===== src/rtl/phy_stim_pkg.sv =====
// Shared constants for the multi-lane PHY stimulus source: pattern modes,
// controller state encodings and the 8-bit LFSR feedback taps.
package phy_stim_pkg;

   localparam logic [1:0] MODE_ALT  = 2'd0;
   localparam logic [1:0] MODE_INC  = 2'd1;
   localparam logic [1:0] MODE_LFSR = 2'd2;

   localparam logic [1:0] ST_IDLE = 2'd0;
   localparam logic [1:0] ST_RUN  = 2'd1;
   localparam logic [1:0] ST_DONE = 2'd2;

   // x^8+x^6+x^5+x^4+1 as a mask over state bits [7],[5],[4],[3]
   localparam logic [7:0] LFSR_TAPS = 8'hB8;

endpackage


===== src/rtl/phy_lane_pattern.sv =====
// One lane of the stimulus source: a per-lane pattern generator and the
// registered lane word it presents on each word boundary.
module phy_lane_pattern
   import phy_stim_pkg::*;
#(
   parameter int               WIDTH     = 8,
   parameter int               LANE      = 0,
   parameter logic [WIDTH-1:0] PAT_A     = 8'hAA,
   parameter logic [WIDTH-1:0] PAT_B     = 8'hBB,
   parameter logic [WIDTH-1:0] LANE_STEP = 8'h22,
   parameter logic [WIDTH-1:0] SEED      = 8'hA5
) (
   input  logic             clk_32f,
   input  logic             reset_L,
   input  logic             init,
   input  logic             step,
   input  logic             en,
   input  logic [1:0]       mode,
   output logic [WIDTH-1:0] data
);

   localparam logic [WIDTH-1:0] ALT_A     = PAT_A + WIDTH'(LANE) * LANE_STEP;
   localparam logic [WIDTH-1:0] ALT_B     = PAT_B + WIDTH'(LANE) * LANE_STEP;
   localparam logic [WIDTH-1:0] SEED_L    = SEED ^ WIDTH'(LANE);
   localparam logic [WIDTH-1:0] SEED_INIT = (SEED_L == '0) ? WIDTH'(1) : SEED_L;
   localparam logic [WIDTH-1:0] TAPS      = WIDTH'(LFSR_TAPS);

   logic [WIDTH-1:0] gen;
   logic [WIDTH-1:0] gen_next;
   logic [WIDTH-1:0] pattern;
   logic             phase;

   always_comb begin
      // NOTE: every output of a combinational block gets a default first so no path can infer a latch.
      pattern  = phase ? ALT_B : ALT_A;
      gen_next = gen;
      case (mode)
         MODE_INC: begin
            pattern  = gen;
            gen_next = gen + WIDTH'(1);
         end
         MODE_LFSR: begin
            pattern  = gen;
            gen_next = {gen[WIDTH-2:0], ^(gen & TAPS)};
         end
         default: ;
      endcase
   end

   always_ff @(posedge clk_32f or negedge reset_L) begin
      if (!reset_L) begin
         // NOTE: state updates use <= so every register samples pre-edge values regardless of block order.
         gen   <= '0;
         phase <= 1'b0;
         data  <= '0;
      end else if (init) begin
         gen   <= (mode == MODE_LFSR) ? SEED_INIT : WIDTH'(LANE);
         phase <= 1'b0;
      end else if (step) begin
         data  <= en ? pattern : '0;
         phase <= ~phase;
         gen   <= gen_next;
      end
   end

endmodule


===== src/rtl/phy_lane_stim_gen.sv =====
// Multi-lane stimulus source: start/stop controller, word-rate divider and
// burst counter driving one pattern generator per lane.
module phy_lane_stim_gen
   import phy_stim_pkg::*;
#(
   parameter int               NUM_LANES = 4,
   parameter int               WIDTH     = 8,
   parameter int               DIV       = 32,
   parameter int               CNT_W     = 16,
   parameter logic [WIDTH-1:0] PAT_A     = 8'hAA,
   parameter logic [WIDTH-1:0] PAT_B     = 8'hBB,
   parameter logic [WIDTH-1:0] LANE_STEP = 8'h22,
   parameter logic [WIDTH-1:0] SEED      = 8'hA5
) (
   input  logic                       clk_32f,
   input  logic                       reset_L,
   input  logic                       start,
   input  logic                       stop,
   input  logic [1:0]                 mode,
   input  logic [CNT_W-1:0]           burst_len,
   input  logic [NUM_LANES-1:0]       lane_en,
   output logic [NUM_LANES*WIDTH-1:0] data_out,
   output logic [NUM_LANES-1:0]       valid_out,
   output logic                       word_stb,
   output logic                       busy,
   output logic                       done
);

   localparam int DIV_W = (DIV > 1) ? $clog2(DIV) : 1;

   logic [1:0]           state;
   logic [DIV_W-1:0]     div;
   logic [CNT_W-1:0]     count;
   logic [CNT_W-1:0]     burst_q;
   logic [NUM_LANES-1:0] lane_en_q;
   logic [1:0]           mode_q;
   logic [1:0]           lane_mode;
   logic                 stop_q;
   logic                 start_acc;
   logic                 tick;
   logic                 finish;

   assign start_acc = (state == ST_IDLE) && start;
   assign tick      = (state == ST_RUN) && (div == DIV_W'(DIV - 1));
   assign finish    = stop_q || ((burst_q != '0) && (count == burst_q));
   // The boundary that ends a burst presents no new word, so it gets no strobe.
   assign word_stb  = tick && !finish;
   assign busy      = (state == ST_RUN);
   assign done      = (state == ST_DONE);
   // Generators seed on the accept edge, before mode_q holds the new mode.
   assign lane_mode = start_acc ? mode : mode_q;

   always_ff @(posedge clk_32f or negedge reset_L) begin
      if (!reset_L) begin
         state     <= ST_IDLE;
         div       <= '0;
         count     <= '0;
         burst_q   <= '0;
         lane_en_q <= '0;
         mode_q    <= MODE_ALT;
         stop_q    <= 1'b0;
         valid_out <= '0;
      end else begin
         case (state)
            ST_IDLE: begin
               if (start) begin
                  state     <= ST_RUN;
                  div       <= '0;
                  count     <= '0;
                  stop_q    <= 1'b0;
                  mode_q    <= mode;
                  burst_q   <= burst_len;
                  lane_en_q <= lane_en;
               end
            end
            ST_RUN: begin
               div <= tick ? '0 : div + DIV_W'(1);
               if (stop) stop_q <= 1'b1;
               if (tick) begin
                  if (finish) begin
                     valid_out <= '0;
                     state     <= ST_DONE;
                  end else begin
                     valid_out <= lane_en_q;
                     count     <= count + CNT_W'(1);
                  end
               end
            end
            ST_DONE: state <= ST_IDLE;
            default: state <= ST_IDLE;
         endcase
      end
   end

   for (genvar i = 0; i < NUM_LANES; i++) begin : g_lane
      phy_lane_pattern #(
         .WIDTH     (WIDTH),
         .LANE      (i),
         .PAT_A     (PAT_A),
         .PAT_B     (PAT_B),
         .LANE_STEP (LANE_STEP),
         .SEED      (SEED)
      ) u_lane (
         .clk_32f (clk_32f),
         .reset_L (reset_L),
         .init    (start_acc),
         .step    (word_stb),
         .en      (lane_en_q[i]),
         .mode    (lane_mode),
         .data    (data_out[i*WIDTH +: WIDTH])
      );
   end

endmodule


===== config.mk =====
export PLATFORM = asap7
export DESIGN_NAME = phy_lane_stim_gen
export DESIGN_NICKNAME = d
export VERILOG_FILES = /design/src/rtl/phy_stim_pkg.sv /design/src/rtl/phy_lane_pattern.sv /design/src/rtl/phy_lane_stim_gen.sv
export SDC_FILE = /design/constraint.sdc
export NUM_CORES = 1
export LEC_CHECK = 0
export BUFFER_PORTS_ARGS = -buffer_cell BUFx4_ASAP7_75t_R
export CORE_MARGIN = 1
export CORE_UTILIZATION = 30
export CORNER = BC
export CTS_CLUSTER_SIZE = 20
export DETAILED_ROUTE_END_ITERATION = 6
export SETUP_SLACK_MARGIN = 10.0
export SKIP_LAST_GASP = 1
export SLEW_MARGIN = 20
export SYNTH_ARGS = -nofsm -noshare
export SYNTH_HDL_FRONTEND = slang
export SYNTH_SLANG_ARGS = --single-unit

===== constraint.sdc =====
# times in ps, capacitances in fF
create_clock -name clk_32f -period 310 [get_ports clk_32f]
set_input_delay 62 -clock clk_32f [delete_from_list [all_inputs] [get_ports clk_32f]]
set_output_delay 62 -clock clk_32f [all_outputs]
set_load 0.5 [all_outputs]

===== asap7_excerpts/config.mk =====
# Excerpt of asap7/config.mk
# The design's config.mk overrides what is set with ?=.
export DONT_USE_CELLS          = *x1p*_ASAP7* *xp*_ASAP7*
export DONT_USE_CELLS          += SDF* ICG*
export PLACE_DENSITY ?= 0.60
export MIN_ROUTING_LAYER       ?= M2
export MIN_CLK_ROUTING_LAYER   ?= M4
export MAX_ROUTING_LAYER       ?= M7

===== asap7_excerpts/tech.lef =====
# Excerpt of asap7/lef/asap7_tech_1x_201209.lef
LAYER M2
  TYPE ROUTING ;
  DIRECTION HORIZONTAL ;
  WIDTH 0.018 ;
  PITCH 0.045 0.036 ;
END M2
LAYER M3
  TYPE ROUTING ;
  DIRECTION VERTICAL ;
  PITCH 0.036 ;
  WIDTH 0.018 ;
END M3
LAYER M4
  TYPE ROUTING ;
  DIRECTION HORIZONTAL ;
  PITCH 0.048 ;
  WIDTH 0.024 ;
END M4
LAYER M5
  TYPE ROUTING ;
  DIRECTION VERTICAL ;
  PITCH 0.048 ;
  WIDTH 0.024 ;
END M5
LAYER M6
  TYPE ROUTING ;
  DIRECTION HORIZONTAL ;
  PITCH 0.064 ;
  WIDTH 0.032 ;
END M6
LAYER M7
  TYPE ROUTING ;
  DIRECTION VERTICAL ;
  PITCH 0.064 ;
  WIDTH 0.032 ;
  TYPE ROUTING ;
  DIRECTION VERTICAL ;
END M7
# Excerpt of asap7/lef/asap7sc7p5t_28_R_1x_220121a.lef
SITE asap7sc7p5t
  CLASS CORE ;
  SIZE 0.054 BY 0.270 ;
END asap7sc7p5t

===== asap7_excerpts/setRC.tcl =====
# Excerpt of asap7/setRC.tcl
# kohm/um and fF/um, for estimates until the routed wires are extracted.
set_layer_rc -layer M2 -resistance 4.62311E-02 -capacitance 1.84542E-01
set_layer_rc -layer M3 -resistance 3.63251E-02 -capacitance 1.53955E-01
set_layer_rc -layer M4 -resistance 2.03083E-02 -capacitance 1.89434E-01
set_layer_rc -layer M5 -resistance 1.93005E-02 -capacitance 1.71593E-01
set_layer_rc -layer M6 -resistance 1.18619E-02 -capacitance 1.76146E-01
set_layer_rc -layer M7 -resistance 1.25311E-02 -capacitance 1.47030E-01
set_wire_rc -signal -resistance 3.23151E-02 -capacitance 1.73323E-01
set_wire_rc -clock -resistance 5.13971E-02 -capacitance 1.44549E-01

===== asap7_excerpts/cells.lib =====
/* Excerpt of the cell library that the flow read, with its values unchanged. Cells: for some kinds
   of gate, the type with the most instances after synthesis (run 1). It also covers part of the
   worst setup path after layout (run 1). Delay tables are given for some arcs of that path. Units
   and nominal conditions, the same in each file, are given once. Other cells, attributes and tables
   are omitted. */
/* asap7/lib/NLDM/asap7sc7p5t_AO_RVT_FF_nldm_211120.lib.gz */
library (asap7sc7p5t_AO_RVT_FF_nldm_211120) {
  delay_model : table_lookup;
  capacitive_load_unit (1,ff);
  leakage_power_unit : "1pW";
  time_unit : "1ps";
  voltage_unit : "1V";
  input_threshold_pct_fall : 50;
  input_threshold_pct_rise : 50;
  nom_temperature : 0;
  nom_voltage : 0.77;
  output_threshold_pct_fall : 50;
  output_threshold_pct_rise : 50;
  slew_lower_threshold_pct_fall : 10;
  slew_lower_threshold_pct_rise : 10;
  slew_upper_threshold_pct_fall : 90;
  slew_upper_threshold_pct_rise : 90;
  operating_conditions (PVT_0P77V_0C) {
    process : 1;
    temperature : 0;
    voltage : 0.77;
  }
  lu_table_template (delay_template_7x7_x1) {
    variable_1 : input_net_transition;
    variable_2 : total_output_net_capacitance;
  }
  cell (AO21x1_ASAP7_75t_R) {
    area : 0.08748;
    leakage_power () {
      value : 82.0151;
    }
    pin (Y) {
      direction : output;
      function : "(A1 * A2) + (B)";
    }
    pin (A1) {
      direction : input;
      capacitance : 0.620008;
    }
    pin (A2) {
      direction : input;
      capacitance : 0.634173;
    }
    pin (B) {
      direction : input;
      capacitance : 0.634463;
    }
  }
  cell (AO31x2_ASAP7_75t_R) {
    area : 0.23328;
    pin (Y) {
      direction : output;
      function : "(A1 * A2 * A3) + (B)";
      timing () {
        related_pin : "A2";
        timing_sense : positive_unate;
        timing_type : combinational;
        cell_rise (delay_template_7x7_x1) {
          index_1 ("5, 10, 20, 40, 80, 160, 320");
          index_2 ("1.44, 2.88, 5.76, 11.52, 23.04, 46.08, 92.16");
          values ( \
            "15.7694, 18.3227, 22.7057, 30.6654, 46.0255, 76.4924, 137.292", \
            "16.7558, 19.3087, 23.6916, 31.6592, 47.0192, 77.4866, 138.288", \
            "18.6581, 21.2461, 25.6403, 33.6053, 48.9628, 79.4196, 140.218", \
            "21.4422, 24.0438, 28.4983, 36.5846, 51.9967, 82.4734, 143.285", \
            "25.5048, 28.1472, 32.6413, 40.7105, 56.2372, 86.9325, 147.698", \
            "30.9803, 33.8141, 38.4161, 46.507, 62.0104, 92.5792, 153.621", \
            "38.2458, 41.4264, 46.3433, 54.6071, 70.2682, 100.896, 161.861" \
          );
        }
      }
    }
    pin (A1) {
      direction : input;
      capacitance : 1.23661;
    }
    pin (A2) {
      direction : input;
      capacitance : 1.15767;
    }
    pin (A3) {
      direction : input;
      capacitance : 1.1476;
    }
    pin (B) {
      direction : input;
      capacitance : 0.995971;
    }
  }
}
/* asap7/lib/NLDM/asap7sc7p5t_INVBUF_RVT_FF_nldm_220122.lib.gz */
library (asap7sc7p5t_INVBUF_RVT_FF_nldm_211120) {
  lu_table_template (delay_template_7x7_x1) {
    variable_1 : input_net_transition;
    variable_2 : total_output_net_capacitance;
  }
  cell (BUFx2_ASAP7_75t_R) {
    area : 0.0729;
    leakage_power () {
      value : 86.9786;
    }
    pin (Y) {
      direction : output;
      function : "A";
    }
    pin (A) {
      direction : input;
      capacitance : 0.577042;
    }
  }
  cell (BUFx4_ASAP7_75t_R) {
    area : 0.10206;
    pin (Y) {
      direction : output;
      function : "A";
      timing () {
        related_pin : "A";
        timing_sense : positive_unate;
        timing_type : combinational;
        cell_fall (delay_template_7x7_x1) {
          index_1 ("5, 10, 20, 40, 80, 160, 320");
          index_2 ("2.88, 5.76, 11.52, 23.04, 46.08, 92.16, 184.32");
          values ( \
            "18.9473, 21.5124, 25.7711, 33.1743, 46.9534, 73.9535, 127.789", \
            "20.4529, 23.065, 27.3391, 34.754, 48.5328, 75.5265, 129.343", \
            "23.9217, 26.5185, 30.7907, 38.1769, 51.9492, 78.9506, 132.736", \
            "30.1347, 32.7855, 37.0947, 44.4477, 58.1987, 85.1778, 138.958", \
            "38.9961, 41.8456, 46.309, 53.9355, 67.826, 94.7909, 148.461", \
            "51.3636, 54.4924, 59.4302, 67.4496, 81.4959, 108.576, 162.229", \
            "68.7158, 72.2414, 77.7109, 86.2596, 100.606, 127.462, 180.908" \
          );
        }
      }
    }
    pin (A) {
      direction : input;
      capacitance : 0.581966;
    }
  }
  cell (INVx1_ASAP7_75t_R) {
    area : 0.04374;
    leakage_power () {
      value : 32.6162;
    }
    pin (Y) {
      direction : output;
      function : "!A";
    }
    pin (A) {
      direction : input;
      capacitance : 0.683716;
    }
  }
}
/* asap7/lib/NLDM/asap7sc7p5t_SEQ_RVT_FF_nldm_220123.lib */
library (asap7sc7p5t_SEQ_RVT_FF_nldm_220123) {
  lu_table_template (delay_template_7x7) {
    variable_1 : input_net_transition;
    variable_2 : total_output_net_capacitance;
  }
  cell (DFFASRHQNx1_ASAP7_75t_R) {
    area : 0.37908;
    leakage_power () {
      value : 190.671;
    }
    pin (QN) {
      direction : output;
      function : "IQN";
      timing () {
        related_pin : "CLK";
        timing_sense : non_unate;
        timing_type : rising_edge;
        cell_fall (delay_template_7x7) {
          index_1 ("5, 10, 20, 40, 80, 160, 320");
          index_2 ("0.72, 1.44, 2.88, 5.76, 11.52, 23.04, 46.08");
          values ( \
            "36.5224, 40.4407, 46.7566, 56.3899, 71.9257, 99.6584, 153.253", \
            "38.0546, 41.9779, 48.2945, 57.9249, 73.4601, 101.169, 154.744", \
            "40.8568, 44.7739, 51.0991, 60.73, 76.2625, 103.966, 157.508", \
            "45.0069, 48.9207, 55.2367, 64.8754, 80.4174, 108.155, 161.747", \
            "50.5199, 54.4289, 60.7485, 70.3828, 85.9414, 113.695, 167.257", \
            "57.7569, 61.6462, 67.9493, 77.5765, 93.1119, 120.851, 174.49", \
            "66.8251, 70.6945, 76.9778, 86.5942, 102.135, 129.85, 183.41" \
          );
        }
      }
    }
    pin (CLK) {
      direction : input;
      capacitance : 0.503152;
    }
    pin (D) {
      direction : input;
      capacitance : 0.623429;
    }
    pin (RESETN) {
      direction : input;
      capacitance : 0.802909;
    }
    pin (SETN) {
      direction : input;
      capacitance : 1.16446;
    }
    ff (IQN,IQNN) {
      clear : "!SETN";
      clocked_on : "CLK";
      next_state : "!D";
      preset : "!RESETN";
    }
  }
}

Yosys cells after proc, flatten, opt, wreduce, memory -nomap -nowiden. Cells that the tools add are included.

Add/sub/neg operators: 6. Equal/unequal tests: 11. Muxes and demuxes: 52. Bitwise logic cells: 5. Reductions and logical operators: 24.

Operators with widths (count): 2-to-1 mux 8 bit (20); one-hot mux 8 bit (2 select lines) (4); 2-to-1 mux 16 bit (3); adder 8 x 1 -> 8 bit (second input constant) (4); one-hot mux 16 bit (2 select lines) (1); XOR reduction 8 bit (4); 2-to-1 mux 5 bit (5); adder 16 x 1 -> 16 bit (second input constant) (1); == test 16 bit (1); nonzero test 16 bit (1); 2-to-1 mux 1 bit (10); one-hot mux 5 bit (2 select lines) (1); AND reduction 2 bit (5); 2-to-1 mux 2 bit (4); 2-to-1 mux 6 bit (1); != test 2 bit (second input constant) (3); AND reduction 3 bit (2); adder 5 x 1 -> 5 bit (second input constant) (1); == test 5 bit (second input constant) (1); NOT 1 bit (5); == test 2 x 1 -> 1 bit (second input constant) (2); == test 2 bit (second input constant) (2); logical AND 1 bit (4); 2-to-1 mux 4 bit (1); 10 further kinds (12).

Flip-flop bits (word level): 118.

Depth between registers and ports, before layout. Gate-level depths: netlist (run 1).

Word-level depth: 7. Mapped depth: 9. Depth with buffers taken out: 7.

Modules after synthesis. From an unflattened synthesis (run 1), not the netlist that was laid out.

Cells, all modules: 755. Area, all modules: 105.763 µm².

Modules (own cells, without submodules): phy_lane_stim_gen (instances 1, cells an instance 263, area each 39.220 µm², sequential area each 18.954 µm²); phy_lane_pattern at g_lane[3].u_lane (instances 1, cells an instance 121, area each 17.000 µm², sequential area each 6.444 µm²); phy_lane_pattern at g_lane[2].u_lane (instances 1, cells an instance 123, area each 16.723 µm², sequential area each 6.444 µm²); phy_lane_pattern at g_lane[0].u_lane (instances 1, cells an instance 122, area each 16.475 µm², sequential area each 6.444 µm²); phy_lane_pattern at g_lane[1].u_lane (instances 1, cells an instance 126, area each 16.344 µm², sequential area each 6.444 µm²).

Least setup slack after synthesis (run 1). Ideal clock, no wire load.

Path kind: flip-flop to output port. From: reg div[3]. To: out word_stb. Data arrival time: 206.4 ps. Required time: 248.0 ps. Slack: 41.6 ps. Stages on the path, launching flop included: 7. Buffers on the path: 2. Path through: DFFASRHQNx1 -> OR5x1 -> OR4x1 -> AO31x2 -> INVx2 -> BUFx2 -> BUFx3.

Cells in the longest elaborated chain, start to end: 3.

RTL lines: from (decl) (RTL line phy_lane_stim_gen.sv:32) `logic [DIV_W-1:0] div;`; from (signal assigned) (RTL line phy_lane_stim_gen.sv:77) `div <= tick ? '0 : div + DIV_W'(1);`; == test 5 bit (RTL line phy_lane_stim_gen.sv:44) `assign tick = (state == ST_RUN) && (div == DIV_W'(DIV - 1));`; logical AND 1 bit (RTL line phy_lane_stim_gen.sv:44); logical AND 1 bit (RTL line phy_lane_stim_gen.sv:47) `assign word_stb = tick && !finish;`; to (decl) (RTL line phy_lane_stim_gen.sv:24) `output logic word_stb,`.

Every way passes these cells.

Worst setup path in the final report (run 1).
From: reg burst_q[12]. To: out word_stb.

Cells in the longest elaborated chain, start to end: 5. Elaborated cells on any way between the ends: 6.

RTL lines: from (decl) (RTL line phy_lane_stim_gen.sv:34) `logic [CNT_W-1:0] burst_q;`; from (signal assigned) (RTL line phy_lane_stim_gen.sv:72) `burst_q <= burst_len;`; == test 16 bit or nonzero test 16 bit (tied branches) (RTL line phy_lane_stim_gen.sv:45) `assign finish = stop_q || ((burst_q != '0) && (count == burst_q));`; logical AND 1 bit * (RTL line phy_lane_stim_gen.sv:45); logical OR 1 bit * (RTL line phy_lane_stim_gen.sv:45); logical NOT 1 bit * (RTL line phy_lane_stim_gen.sv:47); logical AND 1 bit * (RTL line phy_lane_stim_gen.sv:47).

Mark *: on every way between the ends. The rest lies on a longest branch, timed or not.

The excerpt's cells in the synthesized netlist (run 1).
Instances and area: DFFASRHQNx1 (count 118, area of all instances 44.731 µm²); AO21x1 (count 101, area of all instances 8.835 µm²); INVx1 (count 87, area of all instances 3.805 µm²); BUFx2 (count 38, area of all instances 2.770 µm²); AO31x2 (count 1, area of all instances 0.233 µm²); other types (31) (count 360, area of all instances 40.605 µm²); all cells (count 705, area of all instances 100.981 µm²).

Cell delays on the worst setup path of the routed design (run 1). Loads are pin plus wire capacitance. Wire resistance can move a delay away from a plain table lookup.

Path kind: flip-flop to output port. Clock arrival at the launching flip-flop: 62.2 ps.

Arcs: DFFASRHQNx1 (timing arc CLK -> QN, edge in and out rise -> fall, input wire delay 0.0 ps, input slew 11.1 ps, output load 3.45 fF, arc delay 50.4 ps); XOR2x2 (timing arc A -> Y, edge in and out fall -> fall, input wire delay 0.4 ps, input slew 30.4 ps, output load 0.67 fF, arc delay 24.9 ps); OR4x1 (timing arc B -> Y, edge in and out fall -> fall, input wire delay 0.0 ps, input slew 7.0 ps, output load 2.24 fF, arc delay 29.5 ps); AOI21x1 (timing arc B -> Y, edge in and out fall -> rise, input wire delay 0.3 ps, input slew 18.2 ps, output load 1.27 fF, arc delay 12.8 ps); AO31x2 (timing arc A2 -> Y, edge in and out rise -> rise, input wire delay 0.1 ps, input slew 15.2 ps, output load 4.03 fF, arc delay 22.0 ps); INVx4 (timing arc A -> Y, edge in and out rise -> fall, input wire delay 0.2 ps, input slew 17.6 ps, output load 2.25 fF, arc delay 6.1 ps); BUFx4 (timing arc A -> Y, edge in and out fall -> fall, input wire delay 0.4 ps, input slew 7.2 ps, output load 1.88 fF, arc delay 18.6 ps).

Data arrival time: 228.3 ps. Required time: 248.0 ps. Slack: 19.7 ps.

==> results of run 1 <==
[cells in the mapped netlist (13+ instances only)]
library cell / count / share of area, %
AND2x2: 24 / 2.1
AND3x1: 19 / 1.6
AO21x1: 101 / 8.7
AOI211x1: 17 / 2.9
BUFx2: 38 / 2.7
DFFASRHQNx1: 118 / 44
INVx1: 87 / 3.8
NAND2x1: 25 / 2.2
NOR2x1: 34 / 2.9
OA211x2: 30 / 3.5
OAI21x1: 21 / 2.4
OAI22x1: 13 / 1.9
OR2x2: 18 / 1.6
OR3x1: 33 / 2.9
OR4x1: 13 / 1.3
XNOR2x2: 27 / 4.3
XOR2x2: 14 / 2.2
[registers in the layout, summed over array words and instances, names as in the netlist]
signal / cells
g_lane.u_lane.data: 32
g_lane.u_lane.gen: 32
burst_q: 16
count: 16
div: 5
g_lane.u_lane.phase: 4
lane_en_q: 4
valid_out: 4
mode_q: 2
state: 2
stop_q: 1
[worst max-delay path: stages (launching register included)]
cell	delay, ps
DFFASRHQNx1	50
XOR2x2	25
OR4x1	29
AOI21x1	13
AO31x2	22
INVx4	6
BUFx4	19
[worst min path at each step]
stage | cells past startpoint | slack [ps] | end
2_1_floorplan | 1 | 37 | g_lane[3].u_lane.data[1]
4_1_cts | 2 | 11 | g_lane[1].u_lane.data[4]
5_1_grt | 2 | 9 | g_lane[1].u_lane.data[4]
3_5_place_dp | 1 | 39 | g_lane[3].u_lane.data[6]
3_3_place_gp | 1 | 38 | g_lane[3].u_lane.data[2]
6_report | 2 | 11 | g_lane[1].u_lane.data[4]
[power breakdown]
group | switching [mW] | leakage, nW | internal (mW)
Sequential | 0.204 | 13.2 | 0.672
Combinational | 0.530 | 50.1 | 0.620
Clock | 0.259 | 4.87 | 0.426
Total | 0.994 | 68.2 | 1.72
[cell families (layout without fill, tap and decap cells)]
family                 Yosys count  after routing  synth area share (%)
AO/OA/AOI/OAI                  221            221                  24.4
XOR/XNOR                        41             41                  6.51
buffers and inverters          136            221                  7.55
flip-flops                     118            118                  44.3
other                            1            118                0.0433
AND/OR/NAND/NOR                188            188                  17.2
[cell type report]
cell class                      instances  area, um2
Fill cell                            1564        210
Tie cell                              118       5.16
Inverter                               88       3.89
Multi-Input combinational cell        450       48.6
Tap cell                              134       3.91
Clock buffer                           23       4.55
Sequential cell                       118       44.7
Timing Repair Buffer                  101       9.93
Clock inverter                          9      0.758
[metrics by stage]
step / setup WS (ps) / hold WS [ps]
global placement: 34.2 / 38.3
CTS: 15.9 / 10.6
finish: 19.7 / 11.3
floorplan: 41.6 / 36.9
global route: 10.0 / 9.11
detailed placement: 32.1 / 38.6
[layer usage]
metal / track usage [%] / vias to the layer above
M7: 0 / -
M2: 16.3 / 4059
M4: 1.92 / 51
M6: 0 / 0
M3: 12.3 / 384
M5: 1.72 / 0
M1: - / 2690
[what timing repair did]
action | CTS | global route
hold endpoints to repair | 2 | 0
endpoints found under the setup margin | 1 | 1
setup buffers | 18 | 1
hold buffers | 1 | 0
cloned | 0 | 0
pin swaps | 2 | 0
gates resized for setup | 2 | 0
==> results.sh, run 1 <==
export IMPL_ys_warn_count=1
export IMPL_ys_seq_area_share_pct=44.3
export IMPL_vias=7184
export IMPL_synth_distinct_cells=36
export IMPL_synthCells=705
export IMPL_rrSetupSlack_ps=27
export IMPL_gr_usage_all_layers_pct=6.55
export IMPL_hpwlAfterDp_mm=1.50
export IMPL_core_area_um2=331
export IMPL_ys_ff_latch=118
export IMPL_fin_util_pct=36.7
export IMPL_r2r_start="div[0]"
export IMPL_finalCritPeriodShare_pct=93.6
export IMPL_fin_skew_ps=3.74
export IMPL_fin_area_um2=122
export IMPL_rows=67
export IMPL_drt_m2_wl_um=918
export IMPL_syn_area_per_cell_um2=0.143
export IMPL_fp_dieW_um=20.3
export IMPL_cts_tree="done"
export IMPL_final_cell_mix="DFFASRHQNx1 (118), TIEHIx1 (118), AO21x1 (101), INVx1 (87), BUFx4 (65)"
export IMPL_die_area_um2=414
export IMPL_ant_nets=0
export IMPL_portBuffers=64
export IMPL_dr_wl_m4_um=182
export IMPL_cts_root_buf="BUFx4"
export IMPL_worstSkewPairLatency_ps=62
export IMPL_tightest_slew_ps=231
export IMPL_cts_sinks=118
export IMPL_ir_worst_vdd_v=0.00525
export IMPL_start_kind="flip-flop"
export IMPL_top_layer="M5"
export IMPL_hp_class="input port to async pin"
export IMPL_setup_violations=0
export IMPL_dpl_cell_count=989
export IMPL_r2r_end="g_lane[3].u_lane.gen[0]"
export IMPL_viasPerCell=6.90
export IMPL_grt_pass1_vias=6450
export IMPL_p_leak_nw=68.2
export IMPL_drc_errors=0
export IMPL_fin_nets=920
export IMPL_drt_total_wl_mm=2.18
export IMPL_endpoint_kind="primary output"
export IMPL_syn_to_final_growth_pct=20.3
export IMPL_routedWlPerCell_um=2.09
export IMPL_async_flop_share_pct=100
export IMPL_finalHoldViolCount=0
export IMPL_rsz0062_at_grt="no"
export IMPL_rr_worst_depth=8
export IMPL_critPathLaunch="burst_q[12]"
export IMPL_die_h_um=20.3
export IMPL_drtPass1Iterations=4
export IMPL_path_class="flip-flop to primary output"
export IMPL_outcome="finished, final reports clean"
export IMPL_place_area_um2=114
export IMPL_cts_clk_slew_worst_paths_ps=12
export IMPL_p_per_area_nw_per_um2=22300
export IMPL_clock_path_buffers=2
export IMPL_grt_pass1_wl_mm=3.45
export IMPL_slew_headroom_pct=27.7
export IMPL_crit_fanout=3
export IMPL_wl_m3_mm=1.02
export IMPL_drtIter0Drc=157
export IMPL_final_cells=1041
export IMPL_tns_ps=0
export IMPL_fin_crit_ps=290
export IMPL_antenna_cells=0
export IMPL_io_pins=65
export IMPL_grt_overflow_total=0
export IMPL_synthesis_area_um2=101
export IMPL_worstPathRequired_ps=248
export IMPL_initial_core_util_pct=30.5
export IMPL_maxSlewViolCount=0
export IMPL_synth_ff_type="DFFASRHQNx1"
export IMPL_fmax_mhz=3450
export IMPL_cp_endpoint="word_stb"
export IMPL_htreeDepth=4
export IMPL_routabilityCongestion=0.561
export IMPL_arrival_ps=228
export IMPL_grt_max_degree=108
export IMPL_drive_gt1_share_pct=28.8
export IMPL_power_mw=2.71
export IMPL_maxCapViolations=0
export IMPL_cts_made_buffers=17
Power figures use the tool's default switching activity.
==> run 2: changes to the inputs <==
--- a/config.mk
+++ b/config.mk
@@ -7,7 +7,7 @@
 export LEC_CHECK = 0
 export BUFFER_PORTS_ARGS = -buffer_cell BUFx4_ASAP7_75t_R
 export CORE_MARGIN = 1
-export CORE_UTILIZATION = 30
+export CORE_UTILIZATION = 40
 export CORNER = BC
 export CTS_CLUSTER_SIZE = 20
 export DETAILED_ROUTE_END_ITERATION = 6
==> results.sh, run 2 (synthesized netlist as in run 1, its figures left out) <==
export IMPL_outcome="finished, final reports clean"
export IMPL_power_mw=2.68
export IMPL_syn_to_final_growth_pct=20.2
export IMPL_setup_violations=0
export IMPL_fp_dieW_um=17.9
export IMPL_arrival_ps=227
export IMPL_start_kind="flip-flop"
export IMPL_die_area_um2=320
export IMPL_cts_tree="done"
export IMPL_fin_util_pct=49.0
export IMPL_crit_fanout=5
export IMPL_maxSlewViolCount=0
export IMPL_endpoint_kind="primary output"
export IMPL_antenna_cells=0
export IMPL_routedWlPerCell_um=2.12
export IMPL_clock_path_buffers=2
export IMPL_fin_crit_ps=289
export IMPL_max_stage_delay_ps=51
export IMPL_grt_max_degree=118
export IMPL_drt_total_wl_mm=2.17
export IMPL_hp_class="input port to async pin"
export IMPL_critical_path_buf_inv_count=2
export IMPL_cts_sinks=118
export IMPL_fillCellCount=1293
export IMPL_critPathTopFamily="simple AND/OR/NAND/NOR gates"
export IMPL_p_switching_mw=1.01
export IMPL_worstPathCellList="OR5x1 > OR4x1 > AO31x2 > INVx2 > BUFx4f"
export IMPL_fin_skew_ps=4.67
export IMPL_crit_slowest_cell="DFFASRHQNx1"
export IMPL_vias=7206
export IMPL_slew_headroom_pct=57.1
export IMPL_die_h_um=17.9
export IMPL_cts_made_buffers=17
export IMPL_ant_nets=0
export IMPL_crit_cells=5
export IMPL_path_class="flip-flop to primary output"
export IMPL_final_seq_area_um2=44.7
export IMPL_finalHoldViolCount=0
export IMPL_finalCritPeriodShare_pct=93.4
export IMPL_grt_overflow_total=0
export IMPL_drc_errors=0
export IMPL_p_per_area_nw_per_um2=22100
export IMPL_worstSkewPairLatency_ps=63
export IMPL_ir_worst_vdd_v=0.00538
export IMPL_worstPathRequired_ps=248
export IMPL_seqPwrFrac_pct=32.6
export IMPL_initial_core_util_pct=40.8
export IMPL_drtIter0Drc=187
export IMPL_maxCapViolations=0
export IMPL_viasPerCell=7.04
export IMPL_p_clk_share_pct=24.4
export IMPL_grt_pass1_vias=6486
export IMPL_drtPass1Iterations=4
export IMPL_gr_usage_all_layers_pct=8.41
export IMPL_cts_clk_slew_worst_paths_ps=12
export IMPL_hpwlAfterDp_mm=1.50
export IMPL_rows=58
export IMPL_p_leak_nw=68.6
export IMPL_io_pins=65
export IMPL_rr_worst_depth=7
export IMPL_grt_pass1_wl_mm=3.48
export IMPL_fmax_mhz=3450
export IMPL_routabilityCongestion=0.555
export IMPL_htreeDepth=4
export IMPL_portBuffers=64
export IMPL_core_area_um2=248
export IMPL_final_cell_mix="DFFASRHQNx1 (118), TIEHIx1 (118), AO21x1 (101), INVx1 (87), BUFx4 (64)"
export IMPL_reg_top3="g_lane.u_lane.data (32), g_lane.u_lane.gen (32)"
export IMPL_tightest_slew_ps=137
export IMPL_multi_input_area_um2=48.6
export IMPL_tns_ps=0
export IMPL_drive_gt1_share_pct=28.9
export IMPL_fin_nets=921
export IMPL_rsz0062_at_grt="no"
export IMPL_combPwrFrac_pct=43.0
export IMPL_p_int_mw=1.67
export IMPL_hold_ws_ps=6.52
export IMPL_cts_root_buf="BUFx4"
export IMPL_switching_share_pct=37.8
-- run 2: changes by cell type in the layout (fill, tap and decap cells not counted), moves of 2 or more --
cell,before,now
BUFx12,4,2
INVx4,6,2
INVx5,1,7
BUFx3,33,30
BUFx16f,0,2
BUFx6f,3,5
-- run 2: final cells by class --
cell class	count	share of cell area (%)
clock buffer	20	3.22
sequential	118	36.9
clock inverter	12	0.913
timing repair buffer	102	8.75
inverter	88	3.18
tap	116	2.79
tie	118	4.25
multi-input combinational	450	40.0
-- run 2: through the flow --
stage	cell area (um2)	setup WS, ps	cells
2_1_floorplan	106	41.6	822
3_3_place_gp	114	23.5	969
3_5_place_dp	114	23.6	969
4_1_cts	120	10.3	1017
5_1_grt	121	11.6	1024
6_report	121	20.5	1024
-- run 2: worst paths after layout --
path	endpoint	from	slack (ps)
hold / removal	g_lane[1].u_lane.data[4]	reset_L	7
setup / recovery	word_stb	div[1]	21
min in group clk_32f	burst_q[0]	burst_len[0]	17
max in group asynchronous	g_lane[3].u_lane.data[5]	reset_L	194
hold reg to reg	g_lane[3].u_lane.data[2]	g_lane[3].u_lane.data[2]	38
setup reg to reg	g_lane[2].u_lane.gen[6]	div[1]	25
-- run 2: repair_timing --
| action | 4_1_cts | 5_1_grt |
|---|---|---|
| hold endpoints to repair | 1 | 0 |
| setup buffers | 15 | 5 |
| pin swaps | 2 | 2 |
| hold buffers | 1 | 0 |
| setup endpoints to repair | 1 | 1 |
| gates cloned | 0 | 0 |
| gates resized for setup | 0 | 1 |
-- run 2: power groups by stage --
| stage | clock [mW] | sequential [mW] | combinational [mW] |
|---|---|---|---|
| global route | 0.681 | 0.888 | 1.21 |
| global placement | 0 | 0.907 | 1.08 |
| finish | 0.654 | 0.876 | 1.15 |
| floorplan | 0 | 0.819 | 1.03 |
| CTS | 0.660 | 0.876 | 1.14 |
| detailed placement | 0 | 0.907 | 1.08 |
-- run 2: metal layers --
layer,vias up,wire length (um),GRT usage (%)
M1,2692,-,-
M2,4079,973,22.5
M3,385,980,15.0
M4,50,174,2.06
M5,0,46,2.05
M6,0,0,0
M7,-,0,0
